`src/rtl/pat_frame_tx.sv`:
```
`default_nettype none
// ---------------------------------------------------------------------------
// pat_frame_tx : serial frame transmitter, sends sync header PAT, the payload
//                (both MSB first), then an idle gap.          Rev 1.0
// ---------------------------------------------------------------------------
module pat_frame_tx #(
  parameter int                 SEQ_LEN    = 8,
  parameter logic [SEQ_LEN-1:0] PAT        = 8'b1010_1100,
  parameter int                 DATA_W     = 8,
  parameter int                 GAP_CYCLES = 2
) (
  input  logic              clk,
  input  logic              reset,
  input  logic [DATA_W-1:0] in_data_i,
  input  logic              in_valid_i,
  output logic              in_ready_o,
  input  logic              abort_i,
  output logic              x_o,
  output logic              x_vld_o,
  output logic              busy_o,
  output logic              done_o
);

  localparam int MAXC = (SEQ_LEN > DATA_W) ?
                        ((SEQ_LEN > GAP_CYCLES) ? SEQ_LEN : GAP_CYCLES) :
                        ((DATA_W > GAP_CYCLES) ? DATA_W : GAP_CYCLES);
  localparam int CW   = (MAXC > 1) ? $clog2(MAXC) : 1;

  typedef enum logic [1:0] {
    S_IDLE = 2'd0,
    S_HDR  = 2'd1,
    S_DATA = 2'd2,
    S_GAP  = 2'd3
  } state_t;

  state_t              state_q;
  logic [SEQ_LEN-1:0]  hdr_q;
  logic [DATA_W-1:0]   data_q;
  logic [CW-1:0]       cnt_q;
  logic                x_q;
  logic                vld_q;
  logic                done_q;

  assign in_ready_o = (state_q == S_IDLE) && !abort_i;
  assign busy_o     = (state_q != S_IDLE);
  assign x_o        = x_q;
  assign x_vld_o    = vld_q;
  assign done_o     = done_q;

  // cnt_q counts cycles already presented within the current phase
  always_ff @(posedge clk or posedge reset) begin
    if (reset) begin
      state_q <= S_IDLE;
      hdr_q   <= '0;
      data_q  <= '0;
      cnt_q   <= '0;
      x_q     <= 1'b0;
      vld_q   <= 1'b0;
      done_q  <= 1'b0;
    end else begin
      done_q <= 1'b0;
      unique case (state_q)
        S_IDLE: begin
          if (in_valid_i && in_ready_o) begin
            data_q  <= in_data_i;
            hdr_q   <= PAT << 1;
            x_q     <= PAT[SEQ_LEN-1];
            vld_q   <= 1'b1;
            cnt_q   <= '0;
            state_q <= S_HDR;
          end
        end
        S_HDR: begin
          if (abort_i) begin
            x_q     <= 1'b0;
            vld_q   <= 1'b0;
            cnt_q   <= '0;
            state_q <= S_IDLE;
          end else if (cnt_q == CW'(SEQ_LEN - 1)) begin
            x_q     <= data_q[DATA_W-1];
            data_q  <= data_q << 1;
            cnt_q   <= '0;
            done_q  <= (DATA_W == 1);
            state_q <= S_DATA;
          end else begin
            x_q   <= hdr_q[SEQ_LEN-1];
            hdr_q <= hdr_q << 1;
            cnt_q <= cnt_q + 1'b1;
          end
        end
        S_DATA: begin
          if (abort_i) begin
            x_q     <= 1'b0;
            vld_q   <= 1'b0;
            cnt_q   <= '0;
            state_q <= S_IDLE;
          end else if (cnt_q == CW'(DATA_W - 1)) begin
            x_q     <= 1'b0;
            vld_q   <= 1'b0;
            cnt_q   <= '0;
            state_q <= (GAP_CYCLES == 0) ? S_IDLE : S_GAP;
          end else begin
            x_q    <= data_q[DATA_W-1];
            data_q <= data_q << 1;
            cnt_q  <= cnt_q + 1'b1;
            done_q <= (cnt_q == CW'(DATA_W - 2));
          end
        end
        S_GAP: begin
          if (abort_i || (cnt_q == CW'(GAP_CYCLES - 1))) begin
            cnt_q   <= '0;
            state_q <= S_IDLE;
          end else begin
            cnt_q <= cnt_q + 1'b1;
          end
        end
        default: begin
          state_q <= S_IDLE;
        end
      endcase
    end
  end

endmodule
`default_nettype wire

```
`config.mk`:
```
export PLATFORM = asap7
export DESIGN_NAME = pat_frame_tx
export DESIGN_NICKNAME = d
export VERILOG_FILES = /design/src/rtl/pat_frame_tx.sv
export SDC_FILE = /design/constraint.sdc
export NUM_CORES = 1
export LEC_CHECK = 0
export ABC_AREA = 1
export BUFFER_PORTS_ARGS = -buffer_cell BUFx2_ASAP7_75t_R
export CAP_MARGIN = 20
export CORE_MARGIN = 1
export CORE_UTILIZATION = 35
export CORNER = WC
export CTS_BUF_LIST = BUFx4_ASAP7_75t_R BUFx8_ASAP7_75t_R BUFx16f_ASAP7_75t_R
export DETAILED_ROUTE_END_ITERATION = 8
export GPL_TIMING_DRIVEN = 0
export SLEW_MARGIN = 20
export SYNTH_ARGS = -nofsm -noshare
export SYNTH_HDL_FRONTEND = slang
export SYNTH_SLANG_ARGS = --single-unit
```
`constraint.sdc`:
```
# times in ps, capacitances in fF
create_clock -name clk -period 393 [get_ports clk]
set_input_delay 19.65 -clock clk [delete_from_list [all_inputs] [get_ports clk]]
set_output_delay 19.65 -clock clk [all_outputs]
set_load 2 [all_outputs]
```
==> load_flow_metrics.sql, run 1 <==
INSERT INTO impl_metrics (metric_group, metric, value, unit) VALUES
('pwr', 'p_per_area', '12500', 'nW/um^2'),
('synthesis', 'syn-instance-count', '169', ''),
('critical_path', 'worstReg2RegStart', 'state_q[0]', ''),
('clock_network', 'ctsRootBufferMaster', 'BUFx4', ''),
('timing', 'share_of_the_clock_period_used_by_the_worst_path', '93.6', '%'),
('routing', 'drt-initial-drc-count', '4', ''),
('synthesis', 'synth_sequential_area_ratio', '34.7', '%'),
('floorplanning', 'placement_rows', '29', ''),
('synthesis', 'synth_simple_gate_area_share', '39.2', '%'),
('clock_network', 'tritoncts', 'built', ''),
('critical_path', 'worstRegToRegCells', '6', ''),
('critical_path', 'worst_ep_required_time', '444', 'ps'),
('routing', 'via_count', '1457', ''),
('floorplanning', 'die_area', '102', 'um^2'),
('final_layout', 'post_route_cells_drive_above_1_share', '24.7', '%'),
('timing', 'timing.final.setup_violations', '0', ''),
('floorplanning', 'die_y', '10.1', 'um'),
('clock_network', 'clock_tree_buf_depth', '2', ''),
('floorplanning', 'die_x', '10.1', 'um'),
('final_layout', 'multi_input_area', '13.0', 'um^2'),
('pwr', 'vdd.ir_drop.worst', '3.22', 'mV'),
('clock_network', 'cts.sink_count', '21', ''),
('synthesis', 'netlist-cell-type-count', '25', ''),
('global_routing', 'm2_usage', '11.1', '%'),
('placement', 'hpwl', '273', 'um'),
('critical_path', 'timing.rr.end', 'state_q[0]', ''),
('synthesis', 'post_synth_xor_area_fraction', '2.80', '%'),
('synthesis', 'synth_ff_type', 'DFFASRHQNx1', ''),
('timing', 'unrepaired_setup_endpoints_after_global_routing', 'no', ''),
('synthesis', 'synth_comb_area_leader', 'simple AND/OR/NAND/NOR gates', ''),
('routing', 'detail_route.wirelength', '363', 'um'),
('placement', 'globalplace.congestion', '0.503', ''),
('timing', 'timing.final.ws_setup', '25.0', 'ps'),
('synthesis', 'async_flop_share', '100', '%'),
('final_layout', 'final_cell_area', '27.5', 'um^2'),
('placement', 'placement.io_buffers', '15', ''),
('global_routing', 'grt_max_degree', '22', ''),
('routing', 'dr.pass1.iters', '3', ''),
('floorplanning', 'floorplan.initialDensity', '36.4', '%'),
('synthesis', 'synth-adder-area-share', '0', '%'),
('timing', 'period_minus_slack', '368', 'ps'),
('floorplanning', 'placeableCoreArea', '63.0', 'um^2'),
('pwr', 'static_leakage', '0.227', 'uW'),
('timing', 'slew-limit-headroom', '52.9', '%'),
('worst_hold_path', 'worstHoldPathType', 'input port to flip-flop', ''),
('synthesis', 'ys_ff_latch', '21', ''),
('run_status', 'status', 'finished clean', ''),
('final_layout', 'area_growth', '20.0', '%'),
('timing', 'slew_violations', '0', ''),
('global_routing', 'grt_first_pass_wirelength', '630', 'um'),
('synthesis', 'synth_compound_gate_area_share', '14.6', '%'),
('synthesis', 'yosysWarnings', '1', ''),
('critical_path', 'worst-r2r-setup-slack', '25', 'ps'),
('clock_network', 'cts_clock_pin_slew_for_the_worst_setup_and_hold_paths', '38', 'ps'),
('routing', 'route.antenna.remaining_nets', '0', ''),
('timing', 'worst_slew_pin_slew', '151', 'ps'),
('critical_path', 'arrival', '419', 'ps'),
('clock_network', 'cts_htree_levels', '1', ''),
('clock_network', 'clk_latency', '76', 'ps'),
('critical_path', 'timing.critical_path.from', 'state_q[0]', ''),
('global_routing', 'global_route.overflow_total', '0', ''),
('final_layout', 'fin_cells', '273', ''),
('timing', 'finClkSkew', '5.51', 'ps'),
('floorplanning', 'i_o_pins', '17', ''),
('placement', 'place.detailed.instances', '262', ''),
('critical_path', 'critPathCaptureType', 'flip-flop', ''),
('routing', 'remaining_drc_errors', '0', ''),
('synthesis', 'synth_area_per_cell', '0.136', 'um^2'),
('final_layout', 'final_cell_mix', 'NAND2x1 (36), BUFx2 (22), INVx1 (21), DFFASRHQNx1 (21), TIEHIx1 (21)', ''),
('final_layout', 'filler_cell_count', '339', ''),
('run', 'max-cap-violations', '0', '');
-- worst max-delay path: stages, from the launching register on --
cell,delay (ps)
DFFASRHQNx1,108
BUFx12f,42
XNOR2x2,79
NOR2x1,41
AOI21x1,32
NAND2x1,20
OAI21x1,19
-- cells in the mapped netlist (2+ instances only) --
cell | number | area share (%)
INVx1 | 23 | 4.4
BUFx3 | 2 | 0.76
OAI21x1 | 17 | 8.6
AND3x1 | 5 | 1.9
INVx2 | 4 | 1.0
XNOR2x2 | 2 | 1.4
DFFASRHQNx1 | 21 | 35
OAI22x1 | 2 | 1.3
NAND2x1 | 36 | 14
AOI21x1 | 6 | 3.1
NOR3x2 | 2 | 2.5
NAND2x2 | 4 | 2.5
NOR2x1 | 12 | 4.6
NOR2x2 | 3 | 1.9
OR3x1 | 5 | 1.9
XOR2x2 | 2 | 1.4
AO21x1 | 3 | 1.1
NAND3x1 | 13 | 9.1
-- repair_timing --
action,in CTS,in global routing
gates resized for setup,0,2
hold buffers,4,0
endpoints found under the setup margin,8,8
setup buffers,2,1
endpoints found under the hold margin,24,0
gates cloned,0,0
-- worst min-delay path by stage --
stage / start / to / slack (ps) / cells after the start
after floorplan: in_valid_i / hdr_q[3] / 36 / 2
after global placement: in_valid_i / hdr_q[3] / 76 / 3
after detailed placement: reset / data_q[0] / 66 / 2
after CTS: in_data_i[3] / data_q[3] / 4 / 5
after global routing: in_data_i[3] / data_q[3] / 6 / 5
final: in_data_i[6] / data_q[6] / 5 / 5
-- report_power, final --
group          total, uW  internal [uW]  switching (uW)  leakage (uW)
logic                231           86.8             144         0.176
registers           87.4           75.9            11.5        0.0457
clock network       27.0           11.3            15.7       0.00566
-- per-stage QoR --
stage	util [%]	power, uW	setup TNS, ps
2_1_floorplan	-	293	0
3_3_place_gp	42.2	319	-65.6
3_5_place_dp	42.2	319	-62.4
4_1_cts	43.5	348	0
5_1_grt	43.7	363	0
6_report	43.7	345	0
-- flip-flops by register name (all words and copies together), names as in the netlist --
name     count
done_o       1
cnt_q        3
x_o          1
state_q      2
hdr_q        5
x_vld_o      1
data_q       8
-- per-layer routing --
metal	routed length [um]	vias up
M1	-	599
M2	153	803
M3	176	46
M4	24	9
M5	8	0
M6	0	0
M7	0	-
-- cells by family after synthesis --
family          Yosys count
simple gates             82
buf+inv                  32
compound gates           29
flops                    21
xor+xnor                  4
other cells               1
-- final cells by class --
type	count	share of cell area, %
flip-flops and latches	21	28.9
plain buffers	5	2.54
clock inverters	1	0.212
well taps	58	6.15
repair buffers	22	5.83
inverters	27	4.66
tie cells	21	3.34
clock buffers	3	1.11
multi-input cells	115	47.2
(Power assumes the default switching activity.)
==> inputs of run 2 (changes only) <==
--- a/config.mk
+++ b/config.mk
@@ -14,6 +14,7 @@
 export CTS_BUF_LIST = BUFx4_ASAP7_75t_R BUFx8_ASAP7_75t_R BUFx16f_ASAP7_75t_R
 export DETAILED_ROUTE_END_ITERATION = 8
 export GPL_TIMING_DRIVEN = 0
+export RECOVER_POWER = 25
 export SLEW_MARGIN = 20
 export SYNTH_ARGS = -nofsm -noshare
 export SYNTH_HDL_FRONTEND = slang
==> load_flow_metrics.sql, run 2 (same netlist as run 1, synthesis figures left out) <==
INSERT INTO impl_metrics (metric_group, metric, value, unit) VALUES
('final_layout', 'largest_registers_in_the_final_layout', 'data_q (8), hdr_q (5), cnt_q (3)', ''),
('placement', 'placement.io_buffers', '15', ''),
('timing', 'fmax', '2.72', 'GHz'),
('pwr', 'vdd.ir_drop.worst', '3.22', 'mV'),
('floorplanning', 'placeableCoreArea', '63.0', 'um^2'),
('routing', 'via_count', '1457', ''),
('timing', 'slew_violations', '0', ''),
('final_layout', 'sequential_cell_area', '7.96', 'um^2'),
('timing', 'slew-limit-headroom', '7.68', '%'),
('final_layout', 'commonest_non_fill_non_tap_cell_in_the_layout', 'NAND2x1', ''),
('critical_path', 'max_stage_delay', '108', 'ps'),
('final_layout', 'fin_cells', '273', ''),
('routing', 'detail_route.wirelength', '363', 'um'),
('run_status', 'status', 'finished clean', ''),
('final_layout', 'filler_cell_count', '340', ''),
('timing', 'share_of_the_clock_period_used_by_the_worst_path', '93.6', '%'),
('routing', 'dr.pass1.iters', '3', ''),
('clock_network', 'clk_latency', '76', 'ps'),
('global_routing', 'vias_in_the_first_global_route', '1411', ''),
('critical_path', 'worst_ep_required_time', '444', 'ps'),
('floorplanning', 'i_o_pins', '17', ''),
('timing', 'final-hold-violation-count', '0', ''),
('final_layout', 'antenna_cells_inserted', '0', ''),
('routing', 'detail_route.wl_per_cell', '1.33', 'um'),
('routing', 'via_per_inst', '5.34', ''),
('clock_network', 'cts_clock_pin_slew_for_the_worst_setup_and_hold_paths', '38', 'ps'),
('worst_hold_path', 'worstHoldPathType', 'input port to flip-flop', ''),
('final_layout', 'final_cell_mix', 'NAND2x1 (36), INVx1 (22), BUFx2 (22), DFFASRHQNx1 (21), TIEHIx1 (21)', ''),
('critical_path', 'critPathCaptureType', 'flip-flop', ''),
('critical_path', 'arrival', '419', 'ps'),
('final_layout', 'post_route_cells_drive_above_1_share', '24.2', '%'),
('floorplanning', 'die_y', '10.1', 'um'),
('global_routing', 'grt_first_pass_wirelength', '630', 'um'),
('global_routing', 'global_route.overflow_total', '0', ''),
('pwr', 'totalPowerFinal', '345', 'uW'),
('critical_path', 'crit_buf_inv', '1', ''),
('final_layout', 'largest_register_ff_count', '8', ''),
('timing', 'finClkSkew', '5.51', 'ps'),
('critical_path', 'cp_slowest_cell', 'DFFASRHQNx1', ''),
('final_layout', 'multi_input_area', '13.0', 'um^2'),
('timing', 'hold_ws', '5.27', 'ps'),
('global_routing', 'groute.usage.overall', '4.81', '%'),
('timing', 'unrepaired_setup_endpoints_after_global_routing', 'no', ''),
('placement', 'hpwl', '273', 'um'),
('placement', 'place.detailed.instances', '262', ''),
('pwr', 'p_per_area', '12600', 'nW/um^2'),
('final_layout', 'net_total_in_the_final_layout', '228', ''),
('final_layout', 'register_name_with_the_most_flops', 'data_q', ''),
('pwr', 'static_leakage', '0.227', 'uW'),
('floorplanning', 'placement_rows', '29', ''),
('timing', 'worst_slew_pin_slew', '295', 'ps'),
('timing', 'setup-tns-final', '0', 'ps'),
('critical_path', 'path_cells', 'BUFx12f > XNOR2x2 > NOR2x1 > AOI21x1 > NAND2x1 > OAI21x1', ''),
('routing', 'route.antenna.remaining_nets', '0', ''),
('clock_network', 'ctsRootBufferMaster', 'BUFx4', ''),
('global_routing', 'grt_max_degree', '22', ''),
('final_layout', 'area_growth', '19.9', '%'),
('clock_network', 'cts_inserted_buffers', '3', ''),
('timing', 'timing.final.setup_violations', '0', ''),
('run', 'max-cap-violations', '0', ''),
('final_layout', 'post-route-util', '43.6', '%'),
('clock_network', 'clock_tree_buf_depth', '2', ''),
('critical_path', 'crit_path_leading_delay_family', 'flip-flops', ''),
('clock_network', 'cts_htree_levels', '1', ''),
('critical_path', 'crit_type', 'flip-flop to flip-flop', ''),
('critical_path', 'cp-start-kind', 'flip-flop', ''),
('routing', 'drt-initial-drc-count', '4', ''),
('floorplanning', 'die_area', '102', 'um^2'),
('placement', 'globalplace.congestion', '0.503', ''),
('floorplanning', 'die_x', '10.1', 'um'),
('clock_network', 'tritoncts', 'built', ''),
('floorplanning', 'floorplan.initialDensity', '36.4', '%'),
('clock_network', 'cts.sink_count', '21', ''),
('critical_path', 'critical_path.max_fanout', '10', ''),
('routing', 'remaining_drc_errors', '0', ''),
('timing', 'period_minus_slack', '368', 'ps');
[run 2: cell types whose count changed in the layout (fill, tap and decap cells not counted)]
| cell | change |
|---|---|
| INVx2 | -1 |
| INVx1 | +1 |
[run 2: worst reg2reg max path, delay by kind of cell, from the launching register on]
family,cells,stage delay [ps]
buffers and inverters,1,42
AOI/OAI and AO/OA,2,51
xor gates and xnor gates,1,82
DFF,1,108
and+or+nand+nor,2,61
[run 2: timing repair]
action / 4_1_cts / 5_1_grt
resized for setup: 0 / 2
endpoints found under the setup margin: 8 / 8
pin swaps: 0 / 0
endpoints found under the hold margin: 24 / 0
hold buffers: 4 / 0
setup buffers: 2 / 1
[run 2: layer usage]
metal,vias to the layer above,global-route usage (%),routed length (um)
M6,0,0,0
M2,803,11.1,153
M7,-,0,0
M5,0,1.14,8
M4,9,1.50,24
M1,599,-,-
M3,46,9.66,176
[run 2: stage by stage]
step           setup slack, ps  area [um^2]
6_report                  25.0         27.5
5_1_grt                   9.32         27.5
2_1_floorplan             19.4         23.8
3_5_place_dp             -9.02         26.6
4_1_cts                   3.33         27.4
3_3_place_gp             -9.58         26.6
[run 2: area by class of cell]
class	instances	area share [%]
buffer	5	2.55
clock buffer	3	1.11
clock inverter	1	0.212
inverter	27	4.61
multi-input combinational	115	47.2
sequential	21	29.0
tap	58	6.15
tie	21	3.34
timing repair buffer	22	5.83
[run 2: worst paths after layout]
check                      depth (start not counted)  slack [ps]         start          to
setup / recovery                                   6          25    state_q[0]  state_q[0]
hold / removal                                     5           5  in_data_i[6]   data_q[6]
setup reg to reg                                   6          25    state_q[0]  state_q[0]
hold reg to reg                                    1          83      hdr_q[5]    hdr_q[5]
max in group asynchronous                          4         266         reset    hdr_q[5]
min in group asynchronous                          4          69         reset   data_q[4]
[run 2: where the power goes]
part	internal, uW	switching, uW	total [uW]
registers	75.9	11.5	87.4
logic	86.8	144	231
clock network	11.3	15.7	27.0
